$ cat config.mk
export PLATFORM = asap7
export DESIGN_NAME = axi4_lite_cmd_master_flat
export DESIGN_NICKNAME = d
export VERILOG_FILES = /design/src/rtl/axi4_lite_cmd_master_pkg.sv /design/src/rtl/axi4_lite_if.sv /design/src/rtl/axi4_lite_cmd_master.sv /design/src/flat_wrapper.sv
export SDC_FILE = /design/constraint.sdc
export NUM_CORES = 1
export LEC_CHECK = 0
export BUFFER_PORTS_ARGS = -buffer_cell BUFx2_ASAP7_75t_R
export CAP_MARGIN = 20
export CORE_UTILIZATION = 51
export CORNER = TC
export DETAILED_ROUTE_END_ITERATION = 7
export PLACE_DENSITY = 0.93
export SYNTH_ARGS = -nofsm -noshare
export SYNTH_HDL_FRONTEND = slang
export SYNTH_SLANG_ARGS = --single-unit
export TNS_END_PERCENT = 20
$ cat constraint.sdc
# times in ps, capacitances in fF
create_clock -name clk_i -period 660 [get_ports clk_i]
set_input_delay 0 -clock clk_i [delete_from_list [all_inputs] [get_ports clk_i]]
set_output_delay 0 -clock clk_i [all_outputs]
set_load 2 [all_outputs]
$ cat src/rtl/axi4_lite_cmd_master_pkg.sv
// Shared types and AXI response codes for the AXI4-Lite command master.
package axi4_lite_cmd_master_pkg;

    typedef enum logic [2:0] {
        IDLE,
        WR,
        WR_B,
        RD_A,
        RD_R,
        RSP
    } cmd_master_state_t;

    localparam logic [1:0] AXI_RESP_OKAY   = 2'b00;
    localparam logic [1:0] AXI_RESP_SLVERR = 2'b10;
    localparam logic [1:0] AXI_RESP_DECERR = 2'b11;

    // Timeout counter width; a disabled timeout still keeps a 1-bit counter.
    function automatic int unsigned cnt_width(input int unsigned timeout);
        return (timeout == 0) ? 1 : (($clog2(timeout + 1) < 1) ? 1 : $clog2(timeout + 1));
    endfunction

endpackage

$ cat src/rtl/axi4_lite_if.sv
// AXI4-Lite bus bundle with master and slave views.
interface axi4_lite_if #(
    parameter int unsigned ADDR_W = 32
);
    logic              awvalid;
    logic              awready;
    logic [ADDR_W-1:0] awaddr;
    logic [2:0]        awprot;
    logic              wvalid;
    logic              wready;
    logic [31:0]       wdata;
    logic [3:0]        wstrb;
    logic              bvalid;
    logic              bready;
    logic [1:0]        bresp;
    logic              arvalid;
    logic              arready;
    logic [ADDR_W-1:0] araddr;
    logic [2:0]        arprot;
    logic              rvalid;
    logic              rready;
    logic [31:0]       rdata;
    logic [1:0]        rresp;

    modport master (
        output awvalid, awaddr, awprot, wvalid, wdata, wstrb, bready,
        output arvalid, araddr, arprot, rready,
        input  awready, wready, bvalid, bresp, arready, rvalid, rdata, rresp
    );

    modport slave (
        input  awvalid, awaddr, awprot, wvalid, wdata, wstrb, bready,
        input  arvalid, araddr, arprot, rready,
        output awready, wready, bvalid, bresp, arready, rvalid, rdata, rresp
    );
endinterface

$ cat src/rtl/axi4_lite_cmd_master.sv
// Turns single read/write commands into one AXI4-Lite transaction at a time,
// with a per-handshake timeout so an unmapped or hung slave cannot stall the sequencer.
module axi4_lite_cmd_master
    import axi4_lite_cmd_master_pkg::*;
#(
    parameter int unsigned ADDR_W  = 32,
    parameter int unsigned TIMEOUT = 1024
) (
    input  logic              clk_i,
    input  logic              rst_i,
    input  logic              cmd_valid_i,
    output logic              cmd_ready_o,
    input  logic              cmd_wr_i,
    input  logic [ADDR_W-1:0] cmd_addr_i,
    input  logic [31:0]       cmd_wdata_i,
    input  logic [3:0]        cmd_wstrb_i,
    output logic              rsp_valid_o,
    input  logic              rsp_ready_i,
    output logic [31:0]       rsp_rdata_o,
    output logic [1:0]        rsp_resp_o,
    output logic              rsp_timeout_o,
    axi4_lite_if.master       csr_o
);

    localparam int unsigned     CNT_W    = cnt_width(TIMEOUT);
    localparam logic [CNT_W-1:0] CNT_LAST = CNT_W'((TIMEOUT > 0) ? (TIMEOUT - 1) : 0);

    cmd_master_state_t  state_q;
    logic [ADDR_W-1:0]  addr_q;
    logic [31:0]        wdata_q;
    logic [3:0]         wstrb_q;
    logic [CNT_W-1:0]   cnt_q;
    logic               aw_done_q;
    logic               w_done_q;
    logic               awvalid_q;
    logic               wvalid_q;
    logic               bready_q;
    logic               arvalid_q;
    logic               rready_q;

    logic aw_hs_c;
    logic w_hs_c;
    logic timeout_c;

    assign aw_hs_c   = awvalid_q & csr_o.awready;
    assign w_hs_c    = wvalid_q & csr_o.wready;
    assign timeout_c = (TIMEOUT != 0) && (cnt_q == CNT_LAST);

    assign csr_o.awvalid = awvalid_q;
    assign csr_o.awaddr  = addr_q;
    assign csr_o.awprot  = 3'b000;
    assign csr_o.wvalid  = wvalid_q;
    assign csr_o.wdata   = wdata_q;
    assign csr_o.wstrb   = wstrb_q;
    assign csr_o.bready  = bready_q;
    assign csr_o.arvalid = arvalid_q;
    assign csr_o.araddr  = addr_q;
    assign csr_o.arprot  = 3'b000;
    assign csr_o.rready  = rready_q;

    always_ff @(posedge clk_i or posedge rst_i) begin
        if (rst_i) begin
            state_q       <= IDLE;
            addr_q        <= '0;
            wdata_q       <= '0;
            wstrb_q       <= '0;
            cnt_q         <= '0;
            aw_done_q     <= 1'b0;
            w_done_q      <= 1'b0;
            awvalid_q     <= 1'b0;
            wvalid_q      <= 1'b0;
            bready_q      <= 1'b0;
            arvalid_q     <= 1'b0;
            rready_q      <= 1'b0;
            cmd_ready_o   <= 1'b1;
            rsp_valid_o   <= 1'b0;
            rsp_rdata_o   <= '0;
            rsp_resp_o    <= AXI_RESP_OKAY;
            rsp_timeout_o <= 1'b0;
        end else begin
            case (state_q)
                IDLE: begin
                    if (cmd_valid_i) begin
                        addr_q      <= cmd_addr_i;
                        wdata_q     <= cmd_wdata_i;
                        wstrb_q     <= cmd_wstrb_i;
                        cnt_q       <= '0;
                        cmd_ready_o <= 1'b0;
                        if (cmd_wr_i) begin
                            awvalid_q <= 1'b1;
                            wvalid_q  <= 1'b1;
                            aw_done_q <= 1'b0;
                            w_done_q  <= 1'b0;
                            state_q   <= WR;
                        end else begin
                            arvalid_q <= 1'b1;
                            state_q   <= RD_A;
                        end
                    end
                end

                // AW and W complete independently; leave once both have landed.
                WR: begin
                    cnt_q <= cnt_q + CNT_W'(1);
                    if (aw_hs_c) begin
                        awvalid_q <= 1'b0;
                        aw_done_q <= 1'b1;
                    end
                    if (w_hs_c) begin
                        wvalid_q <= 1'b0;
                        w_done_q <= 1'b1;
                    end
                    if ((aw_done_q | aw_hs_c) && (w_done_q | w_hs_c)) begin
                        bready_q <= 1'b1;
                        cnt_q    <= '0;
                        state_q  <= WR_B;
                    end else if (timeout_c) begin
                        awvalid_q     <= 1'b0;
                        wvalid_q      <= 1'b0;
                        rsp_valid_o   <= 1'b1;
                        rsp_rdata_o   <= '0;
                        rsp_resp_o    <= AXI_RESP_DECERR;
                        rsp_timeout_o <= 1'b1;
                        state_q       <= RSP;
                    end
                end

                WR_B: begin
                    cnt_q <= cnt_q + CNT_W'(1);
                    if (bready_q && csr_o.bvalid) begin
                        bready_q      <= 1'b0;
                        rsp_valid_o   <= 1'b1;
                        rsp_rdata_o   <= '0;
                        rsp_resp_o    <= csr_o.bresp;
                        rsp_timeout_o <= 1'b0;
                        state_q       <= RSP;
                    end else if (timeout_c) begin
                        bready_q      <= 1'b0;
                        rsp_valid_o   <= 1'b1;
                        rsp_rdata_o   <= '0;
                        rsp_resp_o    <= AXI_RESP_DECERR;
                        rsp_timeout_o <= 1'b1;
                        state_q       <= RSP;
                    end
                end

                RD_A: begin
                    cnt_q <= cnt_q + CNT_W'(1);
                    if (arvalid_q && csr_o.arready) begin
                        arvalid_q <= 1'b0;
                        rready_q  <= 1'b1;
                        cnt_q     <= '0;
                        state_q   <= RD_R;
                    end else if (timeout_c) begin
                        arvalid_q     <= 1'b0;
                        rsp_valid_o   <= 1'b1;
                        rsp_rdata_o   <= '0;
                        rsp_resp_o    <= AXI_RESP_DECERR;
                        rsp_timeout_o <= 1'b1;
                        state_q       <= RSP;
                    end
                end

                RD_R: begin
                    cnt_q <= cnt_q + CNT_W'(1);
                    if (rready_q && csr_o.rvalid) begin
                        rready_q      <= 1'b0;
                        rsp_valid_o   <= 1'b1;
                        rsp_rdata_o   <= csr_o.rdata;
                        rsp_resp_o    <= csr_o.rresp;
                        rsp_timeout_o <= 1'b0;
                        state_q       <= RSP;
                    end else if (timeout_c) begin
                        rready_q      <= 1'b0;
                        rsp_valid_o   <= 1'b1;
                        rsp_rdata_o   <= '0;
                        rsp_resp_o    <= AXI_RESP_DECERR;
                        rsp_timeout_o <= 1'b1;
                        state_q       <= RSP;
                    end
                end

                RSP: begin
                    if (rsp_ready_i) begin
                        rsp_valid_o   <= 1'b0;
                        rsp_rdata_o   <= '0;
                        rsp_resp_o    <= AXI_RESP_OKAY;
                        rsp_timeout_o <= 1'b0;
                        cmd_ready_o   <= 1'b1;
                        state_q       <= IDLE;
                    end
                end

                default: begin
                    state_q <= IDLE;
                end
            endcase
        end
    end

endmodule

$ cat src/flat_wrapper.sv
// flat-port wrapper written by rule: the top's interface ports become plain ports
module axi4_lite_cmd_master_flat import axi4_lite_cmd_master_pkg::*;
#(
    parameter int unsigned ADDR_W  = 32,
    parameter int unsigned TIMEOUT = 1024
)
  (clk_i, rst_i, cmd_valid_i, cmd_ready_o, cmd_wr_i, cmd_addr_i, cmd_wdata_i, cmd_wstrb_i, rsp_valid_o, rsp_ready_i, rsp_rdata_o, rsp_resp_o, rsp_timeout_o, csr_o_awvalid, csr_o_awaddr, csr_o_awprot, csr_o_wvalid, csr_o_wdata, csr_o_wstrb, csr_o_bready, csr_o_arvalid, csr_o_araddr, csr_o_arprot, csr_o_rready, csr_o_awready, csr_o_wready, csr_o_bvalid, csr_o_bresp, csr_o_arready, csr_o_rvalid, csr_o_rdata, csr_o_rresp);
  axi4_lite_if #(.ADDR_W(ADDR_W)) csr_o_i ();
  input  logic clk_i;
  input  logic rst_i;
  input  logic cmd_valid_i;
  output logic cmd_ready_o;
  input  logic cmd_wr_i;
  input  logic [ADDR_W-1:0] cmd_addr_i;
  input  logic [31:0] cmd_wdata_i;
  input  logic [3:0] cmd_wstrb_i;
  output logic rsp_valid_o;
  input  logic rsp_ready_i;
  output logic [31:0] rsp_rdata_o;
  output logic [1:0] rsp_resp_o;
  output logic rsp_timeout_o;
  output wire logic [$bits(csr_o_i.awvalid)-1:0] csr_o_awvalid;
  output wire logic [$bits(csr_o_i.awaddr)-1:0] csr_o_awaddr;
  output wire logic [$bits(csr_o_i.awprot)-1:0] csr_o_awprot;
  output wire logic [$bits(csr_o_i.wvalid)-1:0] csr_o_wvalid;
  output wire logic [$bits(csr_o_i.wdata)-1:0] csr_o_wdata;
  output wire logic [$bits(csr_o_i.wstrb)-1:0] csr_o_wstrb;
  output wire logic [$bits(csr_o_i.bready)-1:0] csr_o_bready;
  output wire logic [$bits(csr_o_i.arvalid)-1:0] csr_o_arvalid;
  output wire logic [$bits(csr_o_i.araddr)-1:0] csr_o_araddr;
  output wire logic [$bits(csr_o_i.arprot)-1:0] csr_o_arprot;
  output wire logic [$bits(csr_o_i.rready)-1:0] csr_o_rready;
  input wire logic [$bits(csr_o_i.awready)-1:0] csr_o_awready;
  input wire logic [$bits(csr_o_i.wready)-1:0] csr_o_wready;
  input wire logic [$bits(csr_o_i.bvalid)-1:0] csr_o_bvalid;
  input wire logic [$bits(csr_o_i.bresp)-1:0] csr_o_bresp;
  input wire logic [$bits(csr_o_i.arready)-1:0] csr_o_arready;
  input wire logic [$bits(csr_o_i.rvalid)-1:0] csr_o_rvalid;
  input wire logic [$bits(csr_o_i.rdata)-1:0] csr_o_rdata;
  input wire logic [$bits(csr_o_i.rresp)-1:0] csr_o_rresp;
  assign csr_o_awvalid = csr_o_i.awvalid;
  assign csr_o_awaddr = csr_o_i.awaddr;
  assign csr_o_awprot = csr_o_i.awprot;
  assign csr_o_wvalid = csr_o_i.wvalid;
  assign csr_o_wdata = csr_o_i.wdata;
  assign csr_o_wstrb = csr_o_i.wstrb;
  assign csr_o_bready = csr_o_i.bready;
  assign csr_o_arvalid = csr_o_i.arvalid;
  assign csr_o_araddr = csr_o_i.araddr;
  assign csr_o_arprot = csr_o_i.arprot;
  assign csr_o_rready = csr_o_i.rready;
  assign csr_o_i.awready = csr_o_awready;
  assign csr_o_i.wready = csr_o_wready;
  assign csr_o_i.bvalid = csr_o_bvalid;
  assign csr_o_i.bresp = csr_o_bresp;
  assign csr_o_i.arready = csr_o_arready;
  assign csr_o_i.rvalid = csr_o_rvalid;
  assign csr_o_i.rdata = csr_o_rdata;
  assign csr_o_i.rresp = csr_o_rresp;
  axi4_lite_cmd_master #(.ADDR_W(ADDR_W), .TIMEOUT(TIMEOUT)) u_core (.clk_i(clk_i), .rst_i(rst_i), .cmd_valid_i(cmd_valid_i), .cmd_ready_o(cmd_ready_o), .cmd_wr_i(cmd_wr_i), .cmd_addr_i(cmd_addr_i), .cmd_wdata_i(cmd_wdata_i), .cmd_wstrb_i(cmd_wstrb_i), .rsp_valid_o(rsp_valid_o), .rsp_ready_i(rsp_ready_i), .rsp_rdata_o(rsp_rdata_o), .rsp_resp_o(rsp_resp_o), .rsp_timeout_o(rsp_timeout_o), .csr_o(csr_o_i));
endmodule
==> reports/results.ini, run 1 <==
[synth]
yosys_warnings = 1
synthesis.area_sq_um = 89.6
yosysSeqAreaShare_pct = 53.3
synth_top_area_cell = DFFASRHQNx1
synth.most_common_cell = DFFASRHQNx1
synth.top_cells.by_area = DFFASRHQNx1 (53%), OA21x2 (9.2%), OR2x2 (6.9%)
ys.flop_type = DFFASRHQNx1
ys_seq_elements = 126
synthTopCellsByCount = DFFASRHQNx1 (126), INVx1 (124), OA21x2 (81)
postSynthAreaPerCell_sq_um = 0.145
ys_async_sr_fraction_pct = 100
yosysTopAreaCellShare_pct = 53.3
synth_cell_types = 32
syn_inst = 620

[detailed_routing]
vias_per_cell = 6.62
wl_m4_microns = 396
vias = 9572
wl_per_cell_microns = 2.22
ant_nets = 0
dr_wl_m3_mm = 1.75
drc = 0
routed_wl_mm = 3.21
dr.pass1.iters = 4
drtIter0Drc = 309
drt-m2-wl_microns = 817

[place]
preCtsSetupSlack_ps = 267
dp_cells = 1039
place_hpwl_mm = 1.58
place_congestion = 0.569
io_buffer_count = 255

[pwr]
power_density_mw_per_mm2 = 9530
p_int_mw = 0.859
p_switching_mw = 0.521
power_frac_seq_pct = 30.5
ir_drop_v = 0.00307
pwr-share-clk_pct = 17.4
swShare_pct = 37.7
leakage_nw = 115
combinationalPowerShare_pct = 52.1

[clock_tree]
cts.path.max_buffers = 2
cts.sinks = 126
cts_tree = done
cts_setup_buffers = 0
htree_levels = 4
clock_latency_ps = 84
clk_pin_slew_ps = 16
cts_buffers = 17
root_buffer = BUFx4

[status]
status = finished, final reports clean

[hold_path]
holdPathEnd = u_core.csr_o.wdata[22]$_DFFE_PP0P_
hold_class = in2reg
hold_path_depth = 6
min-delay-start = cmd_wdata_i[22]

[sta]
period_share_pct = 63.4
tightest_slew_ps = 222
fin_ws_ps = 242
maxSlewHeadroom_pct = 30.8
final-hold-violation-count = 0
setup_violations = 0
max_freq_ghz = 2.39
rsz0062_at_grt = false
min_period_ps = 418
tns_ps = 0
skew_ps = 6.09
slew_violations = 0

[floorplan]
start_util_pct = 52.3
dieArea_sq_um = 233
fp.dieH_microns = 15.3
core_region_area_sq_um = 171
rows = 48
io_pins = 262
die_x_microns = 15.3

[setup_path]
worstSetupStartpointType = register
startpoint = u_core.state_q[1]$_DFFE_PP0P_
timing.rr.start = u_core.state_q[1]$_DFFE_PP0P_
cp.arrival_ps = 483
r2r_cells = 6
crit_type = reg2reg
cp-end-kind = register
cp.required_ps = 724
rrSetupSlack_ps = 242
rr_endpoint = u_core.rsp_rdata_o[25]$_DFFE_PP0P_
critPathMaxFanout = 29

[cells_and_area]
fill_cells = 591
antenna_cells = 0
drive_gt1_share_pct = 62.8
synthToLayoutAreaGrowth_pct = 61.6
multi_input_area_sq_um = 31.1
stdcell_count = 1446
nets = 1451
regArea_sq_um = 47.8

[global_routing]
grt_pass1_vias = 7992
grt_use_total_pct = 13.9
gr-total-overflow = 0
grt_max_degree = 45
grt_pass1_wl_mm = 4.01

[job]
drv_cap = 0

==> worst max-delay path by stage <==
| stage | end | slack (ps) | depth (start not counted) |
|---|---|---|---|
| detailed placement | u_core.rsp_rdata_o[9]$_DFFE_PP0P_ | 267 | 5 |
| CTS | u_core.rsp_rdata_o[30]$_DFFE_PP0P_ | 258 | 6 |
| global route | u_core.rsp_rdata_o[25]$_DFFE_PP0P_ | 230 | 6 |
| global placement | u_core.rsp_rdata_o[8]$_DFFE_PP0P_ | 274 | 5 |
| floorplan | u_core.cmd_ready_o$_DFFE_PP1P_ | 180 | 1 |
| finish | u_core.rsp_rdata_o[25]$_DFFE_PP0P_ | 242 | 6 |
==> metrics by stage <==
step	cell area [sq um]	power (mW)	hold slack, ps	util (%)
detailed placement	112	1.01	19.3	65.6
global route	145	1.41	1.23	84.5
finish	145	1.38	4.14	84.5
CTS	133	1.31	-45.9	77.7
global placement	112	1.00	23.6	65.2
floorplan	95.3	0.863	-3.36	-
==> layout by cell type (no fill, tap or decap), drive strengths merged, types with 6 or more instances in the layout <==
| cell | Yosys | routed |
|---|---|---|
| OAI21 | 7 | 7 |
| TIELO | 1 | 6 |
| INV | 124 | 132 |
| AOI21 | 7 | 7 |
| AO32 | 29 | 29 |
| OR4 | 7 | 7 |
| OA21 | 81 | 81 |
| DFFASRHQN | 126 | 126 |
| AO21 | 17 | 17 |
| BUF | 67 | 659 |
| NAND2 | 9 | 9 |
| AND2 | 10 | 10 |
| AOI22 | 6 | 6 |
| OR2 | 71 | 71 |
| NOR2 | 7 | 7 |
| AND3 | 10 | 10 |
| OR3 | 10 | 10 |
| TIEHI | 1 | 126 |
==> cell families after synthesis <==
kind of cell,share of synthesized area [%]
buffers and inverters,12.0
other,0.0976
AOI/OAI and AO/OA,21.2
xor gates and xnor gates,0.537
and+or+nand+nor,12.9
DFF,53.3
==> worst max-delay path, stage by stage (launching register included) <==
cell,delay (ps)
DFFASRHQNx1,99
INVx1,47
AND5x1,57
AOI21x1,49
AO211x2,73
AO32x1,44
BUFx2,21
==> flip-flops by register name, summed over array words and instances (netlist names), 2 cells and up <==
name and count:
u_core.rsp_rdata_o 32, u_core.csr_o.wstrb 4, u_core.rsp_resp_o 2, u_core.csr_o.wdata 32, u_core.csr_o.araddr 32, u_core.state_q 3, u_core.cnt_q 11
==> power by group through the flow <==
stage	logic, mW	clock network [mW]	registers [mW]
floorplan	0.457	0	0.406
global placement	0.588	0	0.415
detailed placement	0.597	0	0.417
CTS	0.659	0.236	0.413
global route	0.742	0.246	0.424
finish	0.720	0.240	0.421
==> metal layers <==
metal	vias to the layer above	part of all wire [%]	track usage [%]
M1	3292	-	-
M2	4960	25	25.1
M3	1073	55	32.0
M4	243	12	3.83
M5	2	7.4	6.65
M6	2	0	0
M7	-	0.16	0
==> final cells by class <==
cell class | count | share of cell area [%]
Sequential cell | 126 | 33.0
Timing Repair Buffer | 635 | 32.4
Multi-Input combinational cell | 301 | 21.4
Tie cell | 132 | 3.99
Inverter | 124 | 3.76
Clock buffer | 24 | 3.11
Tap cell | 96 | 1.93
Clock inverter | 8 | 0.423
==> timing repair <==
action | in CTS | in global routing
resized for setup | 0 | 0
hold buffers | 215 | 160
setup endpoints to repair | 0 | 0
endpoints found under the hold margin | 200 | 76
Power figures use the tool's default switching activity.
==> inputs of run 2 (changes only) <==
ABC_AREA = 1   (was not set)
CORE_UTILIZATION = 47   (was 51)
PLACE_DENSITY = 0.89   (was 0.93)
clock period = 360 ps   (was 660 ps; I/O delays follow)
==> run 2 against run 1 <==
The flow now finishes with violations (negative setup slack). Worst hold slack worse by 2.5 ps. First-iteration DRC count is 39% lower. Count of clock-buffer cells in the layout is 6 lower. Largest power group unchanged. Synthesized cell count is 20% higher. Utilization is 8.4 points lower. Flip-flop and latch count stayed put. Via count is 9.3% higher. Setup slack worse by 240 ps. Critical path depth stayed put. Final cell count is 14% higher. Clock power is 84% higher.
==> reports/results.ini, run 2 <==
[cells_and_area]
stdcell_count = 1654  ; was 1,446
fill_cells = 751  ; was 591
nets = 1647  ; was 1,451
synthToLayoutAreaGrowth_pct = 60.4  ; was 61.6%
final_common_cell = BUFx2  ; unchanged
layout_common_cells = BUFx2 (698), INVx1 (131), DFFASRHQNx1 (126), TIEHIx1 (126), NAND2x1 (85)  ; was BUFx2 (632), DFFASRHQNx1 (126), TIEHIx1 (126)
antenna_cells = 0  ; unchanged
drive_gt1_share_pct = 51.6  ; was 62.8%

[setup_path]
worstSetupStartpointType = register  ; unchanged
crit_chain = AND3x1 > BUFx6f > AND3x1 > BUFx2 > AO21x1 > BUFx2  ; was INVx1 > AND5x1 > AOI21x1 > AO211x2 > AO32x1 > BUFx2
timing.rr.start = u_core.state_q[1]$_DFFE_PP0P_  ; unchanged
crit_type = reg2reg  ; unchanged
cp-end-kind = register  ; unchanged
cp.arrival_ps = 426  ; was 483 ps
cpPeakStageDelay_ps = 85  ; was 99 ps
slowest_stage = DFFASRHQNx1  ; unchanged
cp.required_ps = 423  ; was 724 ps
startpoint = u_core.state_q[1]$_DFFE_PP0P_  ; unchanged
critPathMaxFanout = 65  ; was 29

[floorplan]
fp.dieH_microns = 16.7  ; was 15.3 microns
die_x_microns = 16.7  ; was 15.3 microns
rows = 54  ; was 48
dieArea_sq_um = 278  ; was 233 sq um
core_region_area_sq_um = 213  ; was 171 sq um
start_util_pct = 47.4  ; was 52.3%
io_pins = 262  ; unchanged

[synth]
synth.most_common_cell = INVx1  ; was DFFASRHQNx1
synthesis.area_sq_um = 101  ; was 89.6 sq um
yosysSeqAreaShare_pct = 47.2  ; was 53.3%
synth_top_area_cell = DFFASRHQNx1  ; unchanged
synth_cell_types = 30  ; was 32
synthTopCellsByCount = INVx1 (132), DFFASRHQNx1 (126), NAND2x1 (85)  ; was DFFASRHQNx1 (126), INVx1 (124), OA21x2 (81)
ys.flop_type = DFFASRHQNx1  ; unchanged
yosys_warnings = 1  ; unchanged
syn_inst = 744  ; was 620
postSynthAreaPerCell_sq_um = 0.136  ; was 0.145 sq um
ys_async_sr_fraction_pct = 100  ; unchanged
ys_seq_elements = 126  ; unchanged
yosysTopAreaCellShare_pct = 47.2  ; was 53.3%
synth.top_cells.by_area = DFFASRHQNx1 (47%), NAND2x1 (7.4%), AND3x1 (6.7%)  ; was DFFASRHQNx1 (53%), OA21x2 (9.2%), OR2x2 (6.9%)

[clock_tree]
cts.sinks = 126  ; unchanged
root_buffer = BUFx4  ; unchanged
cts_tree = done  ; unchanged
htree_levels = 4  ; unchanged
clock_latency_ps = 85  ; was 84 ps
cts-resized-gates = 0  ; unchanged
cts.path.max_buffers = 2  ; unchanged
clk_pin_slew_ps = 17  ; was 16 ps
cts_buffers = 17  ; unchanged

[pwr]
p_int_mw = 1.50  ; was 0.859 mW
p_switching_mw = 1.16  ; was 0.521 mW
power_frac_seq_pct = 25.2  ; was 30.5%
combinationalPowerShare_pct = 58.2  ; was 52.1%
power_density_mw_per_mm2 = 16400  ; was 9530 mW/mm^2
leakage_nw = 128  ; was 115 nW
swShare_pct = 43.6  ; was 37.7%
ir_drop_v = 0.00597  ; was 0.00307 V
pwr-share-clk_pct = 16.6  ; was 17.4%

[sta]
skew_ps = 7.89  ; was 6.09 ps
period_share_pct = 101  ; was 63.4%
slew_violations = 0  ; unchanged
fin_ws_ps = -3.18  ; was 242 ps
tightest_slew_ps = 240  ; was 222 ps
max_freq_ghz = 2.75  ; was 2.39 GHz
setup_violations = 3  ; was 0
final-hold-violation-count = 0  ; unchanged
maxSlewHeadroom_pct = 25.1  ; was 30.8%
min_period_ps = 363  ; was 418 ps
rsz0062_at_grt = false  ; unchanged

[place]
preCtsSetupSlack_ps = 32.1  ; was 267 ps
place_hpwl_mm = 1.73  ; was 1.58 mm
dp_cells = 1175  ; was 1,039
io_buffer_count = 255  ; unchanged
place_congestion = 0.554  ; was 0.569

[detailed_routing]
ant_nets = 0  ; unchanged
routed_wl_mm = 3.47  ; was 3.21 mm
dr.pass1.iters = 4  ; unchanged
wl_per_cell_microns = 2.10  ; was 2.22 microns
drtIter0Drc = 188  ; was 309
vias_per_cell = 6.32  ; was 6.62
vias = 10500  ; was 9,572
drc = 0  ; unchanged

[global_routing]
grt_use_total_pct = 12.4  ; was 13.9%
grt_pass1_vias = 8853  ; was 7,992
gr-total-overflow = 0  ; unchanged
grt_pass1_wl_mm = 4.43  ; was 4.01 mm
grt_max_degree = 66  ; was 45

[status]
status = finished, violations left  ; was finished, final reports clean
violations = negative setup slack

[hold_path]
min-delay-start = csr_o_rdata[27]  ; was cmd_wdata_i[22]
hold_class = in2reg  ; unchanged

[job]
drv_cap = 0  ; unchanged

-- run 2: through the flow --
stage	total power [mW]	util (%)	hold slack [ps]	cell area [sq um]	TNS (ps)
finish	2.66	76.1	1.66	162	-7.21
global route	2.73	76.1	0.941	162	0
CTS	2.43	69.1	-52.3	147	0
detailed placement	1.86	58.0	21.2	124	0
global placement	1.84	58.0	21.0	124	0
floorplan	1.63	-	2.60	107	0
-- run 2: final cells by class --
class	instances	area [sq um]	share of cell area, %
clock inverters	14	2.35	1.45
multi-input cells	402	40.6	25.0
repair buffers	717	53.0	32.6
inverters	137	6.12	3.77
well taps	108	3.15	1.94
clock buffers	18	3.57	2.20
flip-flops and latches	126	47.8	29.4
tie cells	132	5.77	3.56
-- run 2: cells by family (layout without fill, tap and decap cells) --
logic type	count (synthesis)	in the layout	synth area share, %
flops	126	126	47.2
xor+xnor	3	3	0.476
simple gates	238	238	23.0
buf+inv	214	886	12.6
other cells	2	132	0.0865
compound gates	161	161	16.6
-- run 2: what timing repair did --
| item | in CTS | in global routing |
|---|---|---|
| endpoints found under the hold margin | 171 | 113 |
| setup buffers | 0 | 4 |
| hold buffers | 245 | 198 |
| endpoints found under the setup margin | 0 | 31 |
-- run 2: worst paths after layout --
| kind | endpoint | slack, ps | cells after the start |
|---|---|---|---|
| min in group asynchronous | u_core.csr_o.wdata[11]$_DFFE_PP0P_ | 10 | 7 |
| max in group asynchronous | u_core.rsp_rdata_o[12]$_DFFE_PP0P_ | 208 | 8 |
| min | u_core.rsp_rdata_o[27]$_DFFE_PP0P_ | 2 | 7 |
| max | u_core.csr_o.wdata[25]$_DFFE_PP0P_ | -3 | 6 |
| max reg2reg | u_core.csr_o.wdata[25]$_DFFE_PP0P_ | -3 | 6 |
| min reg2reg | u_core.cnt_q[9]$_DFFE_PP0P_ | 58 | 1 |
-- run 2: worst max-delay path: cells and delay by family (launching register included) --
kind,cells,cell delay (ps)
buffers and inverters,3,78
AOI/OAI and AO/OA,1,18
DFF,1,85
and+or+nand+nor,2,104
-- run 2: power groups by stage --
stage                     clock (mW)  combinational (mW)  sequential, mW
final                          0.441                1.55           0.670
after global routing           0.453                1.60           0.675
after CTS                      0.439                1.33           0.668
after detailed placement           0                1.18           0.676
after global placement             0                1.17           0.673
after floorplan                    0               0.978           0.657
-- run 2: metal layers --
metal / vias to the layer above / GRT usage, % / wire [microns]
M1: 3736 / - / -
M2: 5385 / 24.2 / 946
M3: 1097 / 27.2 / 1870
M4: 240 / 3.35 / 421
M5: 0 / 5.52 / 232
M6: 0 / 0 / 0
M7: - / 0 / 0
==> inputs of run 3 (changes only) <==
HOLD_SLACK_MARGIN = 2.0   (was not set)
==> run 3 against run 2 <==
The run now ends clean. Worst hold slack improved by 3.9 ps. First-iteration DRC count decreased by 0.53%. Count of clock-buffer cells in the layout unchanged. Critical path depth increased by 3. Via count increased by 1.6%. Global-route usage unchanged. Routed wire length increased by 3.4%. Clock skew decreased by 2.6 ps. Register-to-register slack improved by 21 ps. Maximum frequency increased by 6.1%. Setup slack improved by 21 ps. Critical endpoint is now u_core.rsp_rdata_o[3]$_DFFE_PP0P_. Largest power group unchanged.
==> reports/results.ini, run 3 (synthesized netlist as in run 2, its figures left out) <==
[floorplan]
core_region_area_sq_um = 213  ; unchanged
rows = 54  ; unchanged
die_x_microns = 16.7  ; unchanged
fp.dieH_microns = 16.7  ; unchanged
io_pins = 262  ; unchanged
start_util_pct = 47.4  ; unchanged
dieArea_sq_um = 278  ; unchanged

[sta]
maxSlewHeadroom_pct = 46.4  ; was 25.1%
skew_ps = 5.32  ; was 7.89 ps
fin_ws_ps = 17.7  ; was -3.18 ps
max_freq_ghz = 2.92  ; was 2.75 GHz
period_share_pct = 95.1  ; was 101%
min_period_ps = 342  ; was 363 ps
rsz0062_at_grt = false  ; unchanged
setup_violations = 0  ; was 3
final-hold-violation-count = 0  ; unchanged
tns_ps = 0  ; was -7.21 ps
slew_violations = 0  ; unchanged
tightest_slew_ps = 171  ; was 240 ps

[place]
io_buffer_count = 255  ; unchanged
preCtsSetupSlack_ps = 32.1  ; unchanged
place_congestion = 0.554  ; unchanged
place_hpwl_mm = 1.73  ; unchanged

[pwr]
p_int_mw = 1.50  ; about the same
combinationalPowerShare_pct = 58.3  ; was 58.2%
power_density_mw_per_mm2 = 16400  ; about the same
p_switching_mw = 1.17  ; was 1.16 mW
pwr-share-clk_pct = 16.6  ; about the same
swShare_pct = 43.9  ; was 43.6%
power_frac_seq_pct = 25.1  ; was 25.2%
ir_drop_v = 0.00599  ; was 0.00597 V
leakage_nw = 129  ; was 128 nW

[detailed_routing]
drt-m2-wl_microns = 935  ; was 946 microns
wl_per_cell_microns = 2.15  ; was 2.10 microns
routed_wl_mm = 3.59  ; was 3.47 mm
drc = 0  ; unchanged
ant_nets = 0  ; unchanged
top_layer = M5  ; unchanged
drtIter0Drc = 187  ; was 188
vias_per_cell = 6.38  ; was 6.32
vias = 10600  ; was 10,500
dr.pass1.iters = 4  ; unchanged
wl_m4_microns = 434  ; was 421 microns
dr_wl_m3_mm = 1.95  ; was 1.87 mm

[cells_and_area]
final_common_cell = BUFx2  ; unchanged
drive_gt1_share_pct = 52.0  ; was 51.6%
antenna_cells = 0  ; unchanged
nets = 1659  ; was 1,647
synthToLayoutAreaGrowth_pct = 61.4  ; was 60.4%
layout_common_cells = BUFx2 (709), INVx1 (131), DFFASRHQNx1 (126), TIEHIx1 (126), NAND2x1 (85)  ; was BUFx2 (698), INVx1 (131), DFFASRHQNx1 (126), TIEHIx1 (126), NAND2x1 (85)
fill_cells = 735  ; was 751

[setup_path]
cp.depth = 9  ; was 6
crit_type = reg2reg  ; unchanged
worstSetupStartpointType = register  ; unchanged
r2r_cells = 9  ; was 6
cp_num_buf_inv = 4  ; was 3
crit_path_frequent_cell = NAND2x2
cp_top_family = simple AND/OR/NAND/NOR gates  ; unchanged
critPathMaxFanout = 31  ; was 65
slowest_stage = DFFASRHQNx1  ; unchanged
startpoint = u_core.state_q[1]$_DFFE_PP0P_  ; unchanged
cpPeakStageDelay_ps = 84  ; was 85 ps
cp-end-kind = register  ; unchanged
cp.required_ps = 426  ; was 423 ps
crit_chain = INVx3 > OR4x1 > NAND2x1 > INVx2 > NAND2x2 > BUFx6f > OAI21x1 > NAND2x2 > BUFx2  ; was AND3x1 > BUFx6f > AND3x1 > BUFx2 > AO21x1 > BUFx2
timing.rr.start = u_core.state_q[1]$_DFFE_PP0P_  ; unchanged
cp.arrival_ps = 408  ; was 426 ps

[clock_tree]
cts_buffers = 17  ; unchanged
root_buffer = BUFx4  ; unchanged
cts-resized-gates = 0  ; unchanged
clock_latency_ps = 85  ; about the same
htree_levels = 4  ; unchanged
cts.sinks = 126  ; unchanged
clk_pin_slew_ps = 16  ; was 17 ps
cts.path.max_buffers = 2  ; unchanged
cts_tree = done  ; unchanged

[hold_path]
hold_path_depth = 6  ; was 7
min-delay-start = cmd_wdata_i[3]  ; was csr_o_rdata[27]
hold_class = in2reg  ; unchanged

[status]
status = finished, final reports clean  ; was finished, violations left

[job]
drv_cap = 0  ; unchanged

[global_routing]
grt_max_degree = 66  ; unchanged
grt_pass1_vias = 8853  ; unchanged
grt_pass1_wl_mm = 4.43  ; unchanged
gr-total-overflow = 0  ; unchanged
grt_use_total_pct = 12.4  ; unchanged

run 3: cell types whose count changed in the layout (fill, tap and decap cells not counted):
cell   before  now
BUFx2     698  709
BUFx8       0    1
run 3: worst paths after layout:
path                       slack, ps                                  to
setup / recovery                  18   u_core.rsp_rdata_o[3]$_DFFE_PP0P_
hold / removal                     6   u_core.csr_o.wdata[3]$_DFFE_PP0P_
setup reg to reg                  18   u_core.rsp_rdata_o[3]$_DFFE_PP0P_
hold reg to reg                   58         u_core.cnt_q[9]$_DFFE_PP0P_
max in group asynchronous        266  u_core.csr_o.wdata[15]$_DFFE_PP0P_
min in group asynchronous         11      u_core.cmd_ready_o$_DFFE_PP1P_
run 3: power groups by stage:
stage / Sequential [mW] / Clock, mW / Combinational (mW)
3_5_place_dp: 0.676 / 0 / 1.18
6_report: 0.672 / 0.443 / 1.56
4_1_cts: 0.668 / 0.439 / 1.33
2_1_floorplan: 0.657 / 0 / 0.978
5_1_grt: 0.678 / 0.455 / 1.61
3_3_place_gp: 0.673 / 0 / 1.17
run 3: routing by layer:
| layer | up-vias | GRT usage [%] |
|---|---|---|
| M3 | 1116 | 27.2 |
| M7 | - | 0 |
| M2 | 5485 | 24.2 |
| M1 | 3760 | - |
| M5 | 0 | 5.52 |
| M6 | 0 | 0 |
| M4 | 264 | 3.35 |
run 3: final cells by class:
type                    count  area [sq um]  area share (%)
repair buffers            729          53.9            33.0
flip-flops and latches    126          47.8            29.3
multi-input cells         402          40.6            24.9
inverters                 137          6.12            3.75
tie cells                 132          5.77            3.54
clock buffers              18          3.57            2.19
well taps                 108          3.15            1.93
clock inverters            14          2.35            1.44
run 3: stage by stage:
stage | hold slack (ps) | util [%] | std cells | total power [mW] | instance area, sq um
floorplan | 2.60 | - | 874 | 1.63 | 107
global placement | 21.0 | 58.0 | 1175 | 1.84 | 124
detailed placement | 21.2 | 58.0 | 1175 | 1.86 | 124
CTS | -52.3 | 69.1 | 1452 | 2.43 | 147
global route | 1.65 | 76.5 | 1666 | 2.74 | 163
finish | 5.55 | 76.5 | 1666 | 2.68 | 163
run 3: worst reg2reg max path, stage delays in order (launching register included):
cell,delay (ps)
DFFASRHQNx1,84
INVx3,30
OR4x1,53
NAND2x1,25
INVx2,14
NAND2x2,14
BUFx6f,41
OAI21x1,29
NAND2x2,15
BUFx2,19
run 3: repair_timing:
action	in CTS	in global routing
setup endpoints to repair	0	31
hold endpoints to repair	172	121
setup buffers	0	4
hold buffers	245	210
